**src/rtl/dac_stream_pkg.sv**
```systemverilog
// rtl/dac_stream_pkg.sv - shared types, defaults and helpers for the DAC streaming stage
// Contents:
//   state_t        playback state (ST_IDLE / ST_RUN)
//   *_DEF          default parameter values for dac_stream_out
//   eff_div()      effective sample divider, max(div, 1)
package dac_stream_pkg;

  typedef enum logic {
    ST_IDLE = 1'b0,
    ST_RUN  = 1'b1
  } state_t;

  localparam int          FIFO_DEPTH_DEF = 64;
  localparam int          DIV_W_DEF      = 16;
  localparam logic [7:0]  IDLE_CODE_DEF  = 8'h80;

  // A divider of 0 would make every cycle a sample slot and leave no room
  // for a dac_clk low phase, so it is treated as 1.
  function automatic logic [31:0] eff_div(input logic [31:0] d);
    return (d == 32'd0) ? 32'd1 : d;
  endfunction

endpackage

```
**src/rtl/dac_stream_if.sv**
```systemverilog
// rtl/dac_stream_if.sv - sample push handshake between bus-side logic and the DAC stage
// Signals:
//   s_data   [7:0]  sample to push
//   s_valid         push request
//   s_ready         sink can accept (FIFO not full)
// Modports: master (sample source), slave (dac_stream_out)
interface dac_stream_if;

  logic [7:0] s_data;
  logic       s_valid;
  logic       s_ready;

  modport master (
    output s_data,
    output s_valid,
    input  s_ready
  );

  modport slave (
    input  s_data,
    input  s_valid,
    output s_ready
  );

endinterface

```
**src/rtl/dac_sample_fifo.sv**
```systemverilog
// rtl/dac_sample_fifo.sv - single-clock sample FIFO with occupancy output
// Ports:
//   clk, rst_n            clock, asynchronous active-low reset
//   wr_en, wr_data        write request/data (ignored while full)
//   rd_en                 pop request (ignored while empty)
//   rd_data               head-of-queue entry, valid while !empty
//   full, empty, level    status, level in 0..DEPTH
module dac_sample_fifo #(
  parameter int DEPTH = 64,
  parameter int WIDTH = 8
) (
  input  logic                     clk,
  input  logic                     rst_n,
  input  logic                     wr_en,
  input  logic [WIDTH-1:0]         wr_data,
  input  logic                     rd_en,
  output logic [WIDTH-1:0]         rd_data,
  output logic                     full,
  output logic                     empty,
  output logic [$clog2(DEPTH):0]   level
);

  localparam int AW = $clog2(DEPTH);

  // Pointers carry one extra wrap bit: equal addresses with differing wrap
  // bits mean full, identical pointers mean empty.
  logic [AW:0]      wr_ptr;
  logic [AW:0]      rd_ptr;
  logic [WIDTH-1:0] mem [DEPTH];

  logic do_wr;
  logic do_rd;

  assign empty   = (wr_ptr == rd_ptr);
  assign full    = (wr_ptr[AW] != rd_ptr[AW]) && (wr_ptr[AW-1:0] == rd_ptr[AW-1:0]);
  assign level   = wr_ptr - rd_ptr;
  assign rd_data = mem[rd_ptr[AW-1:0]];

  assign do_wr = wr_en && !full;
  assign do_rd = rd_en && !empty;

  always_ff @(posedge clk or negedge rst_n) begin
    if (!rst_n) begin
      wr_ptr <= '0;
      rd_ptr <= '0;
    end else begin
      if (do_wr) wr_ptr <= wr_ptr + 1'b1;
      if (do_rd) rd_ptr <= rd_ptr + 1'b1;
    end
  end

  // Storage needs no reset; only entries between the pointers are ever read.
  always_ff @(posedge clk) begin
    if (do_wr) mem[wr_ptr[AW-1:0]] <= wr_data;
  end

endmodule

```
**src/rtl/dac_stream_out.sv**
```systemverilog
// rtl/dac_stream_out.sv - buffered, rate-controlled sample stream to a parallel DAC
// Build option: DAC_STREAM_TWOS_COMP_EN - samples are two's complement and are
//   converted to offset binary on push (MSB inverted); default passes them as-is.
// Ports:
//   hclk, hresetn   clock, asynchronous active-low reset
//   enable          playback enable (level)
//   div             sample period minus 1 in hclk cycles, 0 treated as 1
//   s               sample push handshake (dac_stream_if.slave)
//   fifo_level      FIFO occupancy
//   underrun        sticky: a sample slot found the FIFO empty
//   underrun_clr    pulse clearing underrun (a same-cycle set wins)
//   busy            enabled and FIFO non-empty or period in progress
//   dac_data        registered DAC code, IDLE_CODE while disabled
//   dac_clk         registered DAC clock, rises mid-sample
module dac_stream_out
  import dac_stream_pkg::*;
#(
  parameter int         FIFO_DEPTH = FIFO_DEPTH_DEF,
  parameter int         DIV_W      = DIV_W_DEF,
  parameter logic [7:0] IDLE_CODE  = IDLE_CODE_DEF
) (
  input  logic                          hclk,
  input  logic                          hresetn,
  input  logic                          enable,
  input  logic [DIV_W-1:0]              div,
  dac_stream_if.slave                   s,
  output logic [$clog2(FIFO_DEPTH):0]   fifo_level,
  output logic                          underrun,
  input  logic                          underrun_clr,
  output logic                          busy,
  output logic [7:0]                    dac_data,
  output logic                          dac_clk
);

  localparam logic [DIV_W:0] ONE_W = 1;

  state_t           state_q, state_d;
  logic [DIV_W-1:0] cnt_q, cnt_d;
  logic [DIV_W-1:0] eff_q, eff_d;
  logic [DIV_W:0]   half;
  logic [7:0]       dac_data_q, dac_data_d;
  logic             dac_clk_q, dac_clk_d;
  logic             underrun_q, underrun_d;
  logic             tick;
  logic             pop;
  logic             push;
  logic [7:0]       wr_data;
  logic [7:0]       fifo_rd_data;
  logic             fifo_full;
  logic             fifo_empty;

`ifdef DAC_STREAM_TWOS_COMP_EN
  assign wr_data = {~s.s_data[7], s.s_data[6:0]};
`else
  assign wr_data = s.s_data;
`endif

  assign s.s_ready = !fifo_full;
  assign push      = s.s_valid && !fifo_full;

  dac_sample_fifo #(
    .DEPTH (FIFO_DEPTH),
    .WIDTH (8)
  ) u_fifo (
    .clk     (hclk),
    .rst_n   (hresetn),
    .wr_en   (push),
    .wr_data (wr_data),
    .rd_en   (pop),
    .rd_data (fifo_rd_data),
    .full    (fifo_full),
    .empty   (fifo_empty),
    .level   (fifo_level)
  );

  // Emptiness is judged from registered state, so a sample pushed in a slot
  // cycle into an empty FIFO waits for the next slot.
  assign tick = enable && (cnt_q == eff_q);
  assign pop  = tick && !fifo_empty;

  always_comb begin
    state_d    = enable ? ST_RUN : ST_IDLE;
    cnt_d      = '0;
    eff_d      = eff_q;
    dac_data_d = dac_data_q;
    underrun_d = underrun_q;

    if (underrun_clr)       underrun_d = 1'b0;
    if (tick && fifo_empty) underrun_d = 1'b1;

    // The divider is latched only at a period boundary: while idle (which
    // also covers the first enabled cycle) and at each slot.
    if (state_q == ST_IDLE || tick) eff_d = DIV_W'(eff_div(32'(div)));

    if (!enable) begin
      dac_data_d = IDLE_CODE;
    end else begin
      if (!tick) cnt_d = cnt_q + DIV_W'(1);
      if (pop)   dac_data_d = fifo_rd_data;
    end

    // dac_clk is registered from the next count so it lines up with cnt:
    // low for the first half of the period, high from cnt == H onward.
    half      = ({1'b0, eff_d} + ONE_W) >> 1;
    dac_clk_d = enable && ({1'b0, cnt_d} >= half);
  end

  always_ff @(posedge hclk or negedge hresetn) begin
    if (!hresetn) begin
      state_q    <= ST_IDLE;
      cnt_q      <= '0;
      eff_q      <= DIV_W'(1);
      dac_data_q <= IDLE_CODE;
      dac_clk_q  <= 1'b0;
      underrun_q <= 1'b0;
    end else begin
      state_q    <= state_d;
      cnt_q      <= cnt_d;
      eff_q      <= eff_d;
      dac_data_q <= dac_data_d;
      dac_clk_q  <= dac_clk_d;
      underrun_q <= underrun_d;
    end
  end

  assign dac_data = dac_data_q;
  assign dac_clk  = dac_clk_q;
  assign underrun = underrun_q;
  assign busy     = enable && (!fifo_empty || (cnt_q != '0));

endmodule
```
**src/flat_wrapper.sv**
```systemverilog
// flat-port wrapper written by rule: the top's interface ports become plain ports
module dac_stream_out_flat import dac_stream_pkg::*;
#(
  parameter int         FIFO_DEPTH = FIFO_DEPTH_DEF,
  parameter int         DIV_W      = DIV_W_DEF,
  parameter logic [7:0] IDLE_CODE  = IDLE_CODE_DEF
)
  (hclk, hresetn, enable, div, fifo_level, underrun, underrun_clr, busy, dac_data, dac_clk, s_s_data, s_s_valid, s_s_ready);
  dac_stream_if s_i ();
  input  logic hclk;
  input  logic hresetn;
  input  logic enable;
  input  logic [DIV_W-1:0] div;
  output logic [$clog2(FIFO_DEPTH):0] fifo_level;
  output logic underrun;
  input  logic underrun_clr;
  output logic busy;
  output logic [7:0] dac_data;
  output logic dac_clk;
  input wire logic [$bits(s_i.s_data)-1:0] s_s_data;
  input wire logic [$bits(s_i.s_valid)-1:0] s_s_valid;
  output wire logic [$bits(s_i.s_ready)-1:0] s_s_ready;
  assign s_i.s_data = s_s_data;
  assign s_i.s_valid = s_s_valid;
  assign s_s_ready = s_i.s_ready;
  dac_stream_out #(.FIFO_DEPTH(FIFO_DEPTH), .DIV_W(DIV_W), .IDLE_CODE(IDLE_CODE)) u_core (.hclk(hclk), .hresetn(hresetn), .enable(enable), .div(div), .s(s_i), .fifo_level(fifo_level), .underrun(underrun), .underrun_clr(underrun_clr), .busy(busy), .dac_data(dac_data), .dac_clk(dac_clk));
endmodule
```
**config.mk**
```make
export PLATFORM = asap7
export DESIGN_NAME = dac_stream_out_flat
export DESIGN_NICKNAME = d
export VERILOG_FILES = /design/src/rtl/dac_stream_pkg.sv /design/src/rtl/dac_stream_if.sv /design/src/rtl/dac_sample_fifo.sv /design/src/rtl/dac_stream_out.sv /design/src/flat_wrapper.sv
export SDC_FILE = /design/constraint.sdc
export NUM_CORES = 1
export LEC_CHECK = 0
export ABC_AREA = 1
export BUFFER_PORTS_ARGS = -buffer_cell BUFx4_ASAP7_75t_R
export CAP_MARGIN = 10
export CORE_ASPECT_RATIO = 0.75
export CORE_MARGIN = 1.2
export CORE_UTILIZATION = 68
export CORNER = WC
export DETAILED_ROUTE_END_ITERATION = 6
export GPL_TIMING_DRIVEN = 0
export PLACE_DENSITY = 0.87
export SETUP_SLACK_MARGIN = 10.0
export SYNTH_ARGS = -nofsm -noshare
export SYNTH_HDL_FRONTEND = slang
export SYNTH_SLANG_ARGS = --single-unit
```
**constraint.sdc**
```tcl
# times in ps, capacitances in fF
create_clock -name hclk -period 1043 [get_ports hclk]
set_clock_uncertainty 5 [all_clocks]
set_input_delay 0 -clock hclk [delete_from_list [all_inputs] [get_ports hclk]]
set_output_delay 0 -clock hclk [all_outputs]
set_load 5 [all_outputs]
```
==> results of run 1 <==
report_power, final:
| part | switching (mW) | internal [mW] |
|---|---|---|
| registers | 0.0894 | 0.791 |
| clock network | 0.181 | 0.175 |
| logic | 0.264 | 0.315 |
kinds of logic after synthesis:
kind of cell | count (synthesis) | share of synthesized area [%]
xor+xnor | 41 | 1.627
simple gates | 942 | 20.85
compound gates | 1246 | 28.44
buf+inv | 598 | 8.088
fa+ha+maj | 5 | 0.2260
flops | 569 | 40.76
other cells | 1 | 0.01043
Yosys cell counts:
cell	count	area, um^2
AO21x1	669	58.52
DFFHQNx1	512	149.3
OA21x2	472	48.17
NAND2x1	386	33.77
NOR2x1	379	33.15
INVx1	341	14.92
BUFx2	246	17.93
DFFASRHQNx1	57	21.61
AND3x1	39	3.412
OAI21x1	35	4.082
AOI21x1	33	3.849
OR3x1	32	2.799
NAND3x1	29	4.651
AND2x2	26	2.274
NAND2x2	21	3.062
OA211x2	21	2.449
XNOR2x1	17	2.974
XOR2x2	14	2.245
XNOR2x2	10	1.604
AO32x1	7	0.8165
NOR2x2	7	1.021
NOR3x1	7	1.123
OR2x2	7	0.6124
FAx1	4	0.8165
INVx2	4	0.2333
AND4x1	3	0.3062
AND5x1	3	0.3499
AOI22x1	3	0.4374
BUFx4f	3	0.3499
OAI22x1	3	0.4374
AO221x1	2	0.2916
NOR3x2	2	0.5832
AOI221x1	1	0.2041
BUFx3	1	0.08748
BUFx6f	1	0.1458
BUFx8	1	0.1750
INVx3	1	0.07290
MAJx2	1	0.1312
NAND3x2	1	0.2916
TIEHIx1	1	0.04374
routing by layer:
metal  vias up  wire, um  GRT usage, %
M6           2       144        0.5815
M1       11455         -             -
M2       17494      3632         43.59
M4         636      3111         14.63
M5         103       618         5.439
M7           -         1             0
M3        3965      5729         38.83
through the flow:
stage	total power [mW]	instance area, um^2	instances	worst slack [ps]	util (%)
after floorplan	1.368	421.8	3458	298.3	-
after global placement	1.444	432.3	3703	207.1	70.82
after detailed placement	1.456	432.3	3703	200.7	70.82
after CTS	1.800	453.2	3871	36.04	74.24
after global routing	1.851	453.3	3872	31.66	74.25
final	1.822	453.3	3872	57.96	74.25
area by class of cell:
| type | instances | area, um^2 |
|---|---|---|
| plain buffers | 252 | 18.72 |
| clock buffers | 42 | 10.80 |
| clock inverters | 11 | 1.473 |
| fillers | 2943 | 157.2 |
| inverters | 346 | 15.22 |
| multi-input cells | 2234 | 214.4 |
| flip-flops and latches | 569 | 170.9 |
| well taps | 198 | 5.774 |
| tie cells | 57 | 2.493 |
| repair buffers | 163 | 13.46 |
repair_timing:
item | 4_1_cts | 5_1_grt
hold buffers | 115 | 1
setup endpoints to repair | 0 | 2
hold endpoints to repair | 367 | 2
path summary, 6_finish.rpt:
path	start	end	slack [ps]
max in group asynchronous	hresetn	u_core.dac_data[7]$_DFFE_PN1P_	932
min in group hclk	div[2]	u_core.eff_q[2]$_DFF_PN0_	7
worst min register to register	u_core.u_fifo.mem[15][4]$_DFFE_PP_	u_core.u_fifo.mem[15][4]$_DFFE_PP_	92
worst min-delay path	hresetn	u_core.eff_q[5]$_DFF_PN0_	6
worst max-delay path	u_core.u_fifo.rd_ptr[1]$_DFFE_PN0P_	fifo_level[5]	58
worst max register to register	u_core.cnt_q[15]$_DFF_PN0_	u_core.dac_clk$_DFF_PN0_	171
critical path, stage by stage, from the launching register on:
cell and delay (ps):
DFFASRHQNx1 133, INVx1 52, BUFx2 82, BUFx2 93, BUFx2 97, FAx1 51
INVx1 31, FAx1 34, INVx1 32, FAx1 44, FAx1 52, XNOR2x2 69
BUFx4 48
sequential cells by signal (all words and copies together), names as in the netlist:
signal,count
u_core.cnt_q,16
u_core.dac_clk,1
u_core.dac_data,8
u_core.eff_q,16
u_core.state_q,1
u_core.u_fifo.mem,512
u_core.u_fifo.rd_ptr,7
u_core.u_fifo.wr_ptr,7
u_core.underrun,1
==> flow_summary.yaml, run 1 <==
status:
  status: "finished, final reports clean"
global_routing:
  grt_overflow: 0
  grt_first_pass_wirelength_um: 18320
  track_usage_pct: 20.78
  grt_max_degree: 58
  grt_pass1_vias: 28815
final_layout:
  layout_commonest_cell: "AO21x1"
  final_nets: 3685
  synthToLayoutAreaGrowth_pct: 8.105
  layout_common_cells: "AO21x1, DFFHQNx1, OA21x2, NAND2x1, NOR2x1"
  diodes: 0
  layout-drive-gt1-share_pct: 28.72
synthesis:
  ys_seq_area_share_pct: 40.76
  ys_ff_latch: 569
  synth_area_um2: 419.3
  synthDistinctLibCells: 40
  syn_area_per_cell_um2: 0.1233
  synth_warnings: 1
  synth_cells: 3402
floorplan:
  rows: 79
  die_width_um: 31.07
  pin_count: 48
  die_y_um: 23.91
  start_util_pct: 68.69
  fp.coreArea_um2: 610.5
  die_area_um2: 742.8
sta:
  rsz0062_at_grt: "no"
  finalSetupViolCount: 0
  final-max-slew-violation-count: 0
  final_hold_viol_count: 0
  worst_hold_slack_ps: 5.542
  max_slew.worst_pin.slew_ps: 197.4
  finalCriticalPeriod_ps: 985.0
  post-route-period-util_pct: 94.44
  slew_headroom_pct: 38.33
  finalSetupTns_ps: 0
  fmax_mhz: 1015
routing:
  routed_via_density: 8.692
  drt_iter0_drc: 975
  vias: 33655
  postRouteAntennaNets: 0
  totalWireLength_um: 13240
  drt-wirelength-per-cell_um: 3.418
  first_pass_iters: 4
  drc_errors: 0
worst_setup_path:
  arrival_ps: 980
  end_kind: "output pin"
  cp_max_fo: 10
  r2r_cells: 20
  worstSetupPathType: "reg -> out"
  required_ps: 1038
  start_kind: "flip-flop"
clock_tree:
  cts_tree: "done"
  clk_pin_slew_ps: 28
  clockRootBuffer: "BUFx8"
  cts_setup_buffers: 0
  clkSinkCount: 569
  htreeDepth: 1
  cts_buffer_depth: 3
  numCtsBuffers: 29
  insertion_delay_ps: 158
hold_path:
  hold_path.class: "in -> async"
placed_design:
  gp_congestion: 0.7235
  portBuffers: 47
  place_hpwl_um: 9092
power_and_ir_drop:
  p_leak_nw: 6032
  powerDensity_mw_per_mm2: 4019
  ir_drop_uv: 1974
job:
  max_cap_violations: 0
Note: power is estimated with default switching activity, not from simulation.
==> run 2: changes to the inputs <==
Settings changed: CORE_UTILIZATION 68 to 69, PLACE_DENSITY 0.87 to 0.88, SYNTH_HIERARCHICAL from default to 1, SYNTH_MINIMUM_KEEP_SIZE from default to 0.
==> run 2 against run 1 <==
Total power is 41% higher. Clock power is 12% higher. Non-clock buffer count is 146 higher. Routed wire length is 22% higher. Hold slack better by 2.7 ps. Setup slack better by 95 ps. Cell area is 37% higher. Largest cell class unchanged.
==> flow_summary.yaml, run 2 <==
routing:
  routed_via_density: 8.259
  totalWireLength_um: 16170
  first_pass_iters: 6
  routed.top_layer: "M6"
  drt_iter0_drc: 758
  route.m3.wl_um: 7207
  vias: 42187
  dr_wl_m4_um: 3267
  postRouteAntennaNets: 0
  wl_m2_um: 5097
  drt-wirelength-per-cell_um: 3.165
  drc_errors: 0
clock_tree:
  clk_pin_slew_ps: 29
  htreeDepth: 1
  cts_buffer_depth: 3
  cts_tree: "done"
  insertion_delay_ps: 157
  clockRootBuffer: "BUFx8"
  numCtsBuffers: 31
  clkSinkCount: 569
floorplan:
  die_width_um: 35.99
  rows: 92
  start_util_pct: 70.09
  fp.coreArea_um2: 833.0
  die_y_um: 27.59
  pin_count: 48
  die_area_um2: 993.0
hold_path:
  hold_path.class: "in -> reg"
power_and_ir_drop:
  p_sw_share_pct: 41.54
  p_sw_mw: 1.065
  clkPwrFrac_pct: 15.6
  intPower_mw: 1.492
  ir_drop_uv: 1944
  power_frac_comb_pct: 44.8
  p_leak_nw: 6960
  powerDensity_mw_per_mm2: 4135
  seqPwrFrac_pct: 39.7
synthesis:
  yosysTopAreaCell: "DFFHQNx1"
  synth_top_cells_by_area: "DFFHQNx1, OAI21x1, NAND3x1, NOR2x1, NAND2x1"
  synthDistinctLibCells: 42
  synth_common_cells: "OAI21x1, INVx1, NOR2x1"
  synth_async_sr_flop_share_pct: 10.02
  synth_cells: 4603
  ys_seq_area_share_pct: 29.27
  synth_area_um2: 583.9
  syn_area_per_cell_um2: 0.1268
  ys_ff_latch: 569
  synth_most_common_cell: "OAI21x1"
  synth_top_flop_cell: "DFFHQNx1"
  yosys.area.top_type_share_pct: 25.57
  synth_warnings: 34
sta:
  final_hold_viol_count: 0
  slew_headroom_pct: 15.01
  post-route-period-util_pct: 85.36
  max_slew.worst_pin.slew_ps: 272.0
  final-max-slew-violation-count: 0
  finalCriticalPeriod_ps: 890.3
  finalSetupViolCount: 0
  fmax_mhz: 1123
  finalSetupTns_ps: 0
  rsz0062_at_grt: "no"
final_layout:
  layout_commonest_cell: "OAI21x1"
  fin_cells: 5108
  final_nets: 4883
  synthToLayoutAreaGrowth_pct: 6.213
  layout-drive-gt1-share_pct: 17.08
  largest_reg_flops: 512
  diodes: 0
  layout_common_cells: "OAI21x1, INVx1, NOR2x1, NAND2x1, NAND3x1"
  multiInputGateArea_um2: 344.9
  ff_latch_area_um2: 170.9
  nFillCells: 4040
  final_core_util_pct: 74.45
placed_design:
  portBuffers: 39
  gp_congestion: 0.6676
  numPlacedInstances: 4928
  place_hpwl_um: 11350
worst_setup_path:
  end_kind: "flip-flop"
  critPathMostFrequentCell: "NAND2x1"
  required_ps: 1156
  crit_path_max_incr_delay_ps: 128
  worst_path_dominant_cell_family: "simple AND/OR/NAND/NOR gates"
  critPathSlowestCell: "DFFASRHQNx1"
  worstSetupPathType: "reg -> reg"
  cp_max_fo: 10
  crit_buf_inv: 1
  path_cells: "XNOR2x2 -> NAND2x1 -> NOR2x1 -> NAND2x2 -> NOR2x1 -> AOI21x1 -> BUFx4f -> NAND2x1 -> NAND2x1 -> NOR2x1 -> NAND3x2 -> NOR3x1 -> NAND2x1 -> NAND3x1 -> NAND2x1 -> NAND2x1 -> NOR2x1 -> AOI21x1 -> AOI21x1"
  start_kind: "flip-flop"
  arrival_ps: 1003
global_routing:
  grt_first_pass_wirelength_um: 22990
  grt_max_degree: 58
  track_usage_pct: 19.11
  grt_pass1_vias: 36909
  grt_overflow: 0
job:
  max_cap_violations: 0
status:
  status: "finished, final reports clean"
-- run 2: kinds of logic after synthesis --
kind of cell	share of synthesized area [%]
and+or+nand+nor	35.30
AOI/OAI and AO/OA	22.42
buffers and inverters	11.64
DFF	29.27
xor gates and xnor gates	1.269
adders and majority gates	0.07991
other	0.01498
-- run 2: timing repair --
action	in CTS	in global routing
hold buffers	123	0
setup buffers	0	0
endpoints found under the hold margin	584	0
-- run 2: path summary, 6_finish.rpt --
path / cells after the start / start / slack [ps] / end
setup / recovery: 19 / u_core/eff_q[0]$_DFF_PN1_ / 153 / u_core/dac_clk$_DFF_PN0_
hold / removal: 6 / s_s_data[2] / 8 / u_core/u_fifo/mem[28][2]$_DFFE_PP_
setup reg to reg: 19 / u_core/eff_q[0]$_DFF_PN1_ / 153 / u_core/dac_clk$_DFF_PN0_
hold reg to reg: 1 / u_core/u_fifo/mem[63][6]$_DFFE_PP_ / 74 / u_core/u_fifo/mem[63][6]$_DFFE_PP_
max in group asynchronous: 8 / hresetn / 912 / u_core/dac_data[7]$_DFFE_PN1P_
min in group asynchronous: 8 / hresetn / 23 / u_core/eff_q[4]$_DFF_PN0_
-- run 2: routing by layer --
| metal | track usage (%) | up-vias |
|---|---|---|
| M1 | - | 14988 |
| M2 | 43.83 | 22733 |
| M3 | 36.01 | 3973 |
| M4 | 10.25 | 442 |
| M5 | 3.444 | 51 |
| M6 | 0.6491 | 0 |
| M7 | 0 | - |
-- run 2: tightest hold or removal path: cells and delay by family --
kind,cells,cell delay [ps]
buf+inv,4,145
simple gates,2,46
-- run 2: stage by stage --
stage / hold WS, ps / area (um^2) / setup slack [ps] / total power, mW
after floorplan: -47.84 / 586.3 / 259.6 / 1.993
after global placement: 14.72 / 597.0 / 196.7 / 2.135
after detailed placement: 14.98 / 597.0 / 190.3 / 2.152
after CTS: 0.8396 / 620.1 / 180.5 / 2.541
after global routing: 0.9689 / 620.1 / 127.7 / 2.624
final: 8.280 / 620.1 / 152.7 / 2.564
-- run 2: final cells by class --
type                       instances  share of cell area [%]
tap                              231                   1.086
tie                               57                  0.4020
clock buffer                      47                   2.074
multi-input combinational       3006                   55.61
timing repair buffer             162                   2.121
inverter                         627                   4.429
buffer                           399                   6.534
sequential                       569                   27.56
clock inverter                    10                  0.1810
-- run 2: power by group through the flow --
stage | Sequential [mW] | Combinational (mW) | Clock (mW)
2_1_floorplan | 1.01 | 0.980 | 0
3_5_place_dp | 1.03 | 1.12 | 0
4_1_cts | 1.01 | 1.13 | 0.395
6_report | 1.02 | 1.15 | 0.399
3_3_place_gp | 1.03 | 1.10 | 0
5_1_grt | 1.03 | 1.19 | 0.410
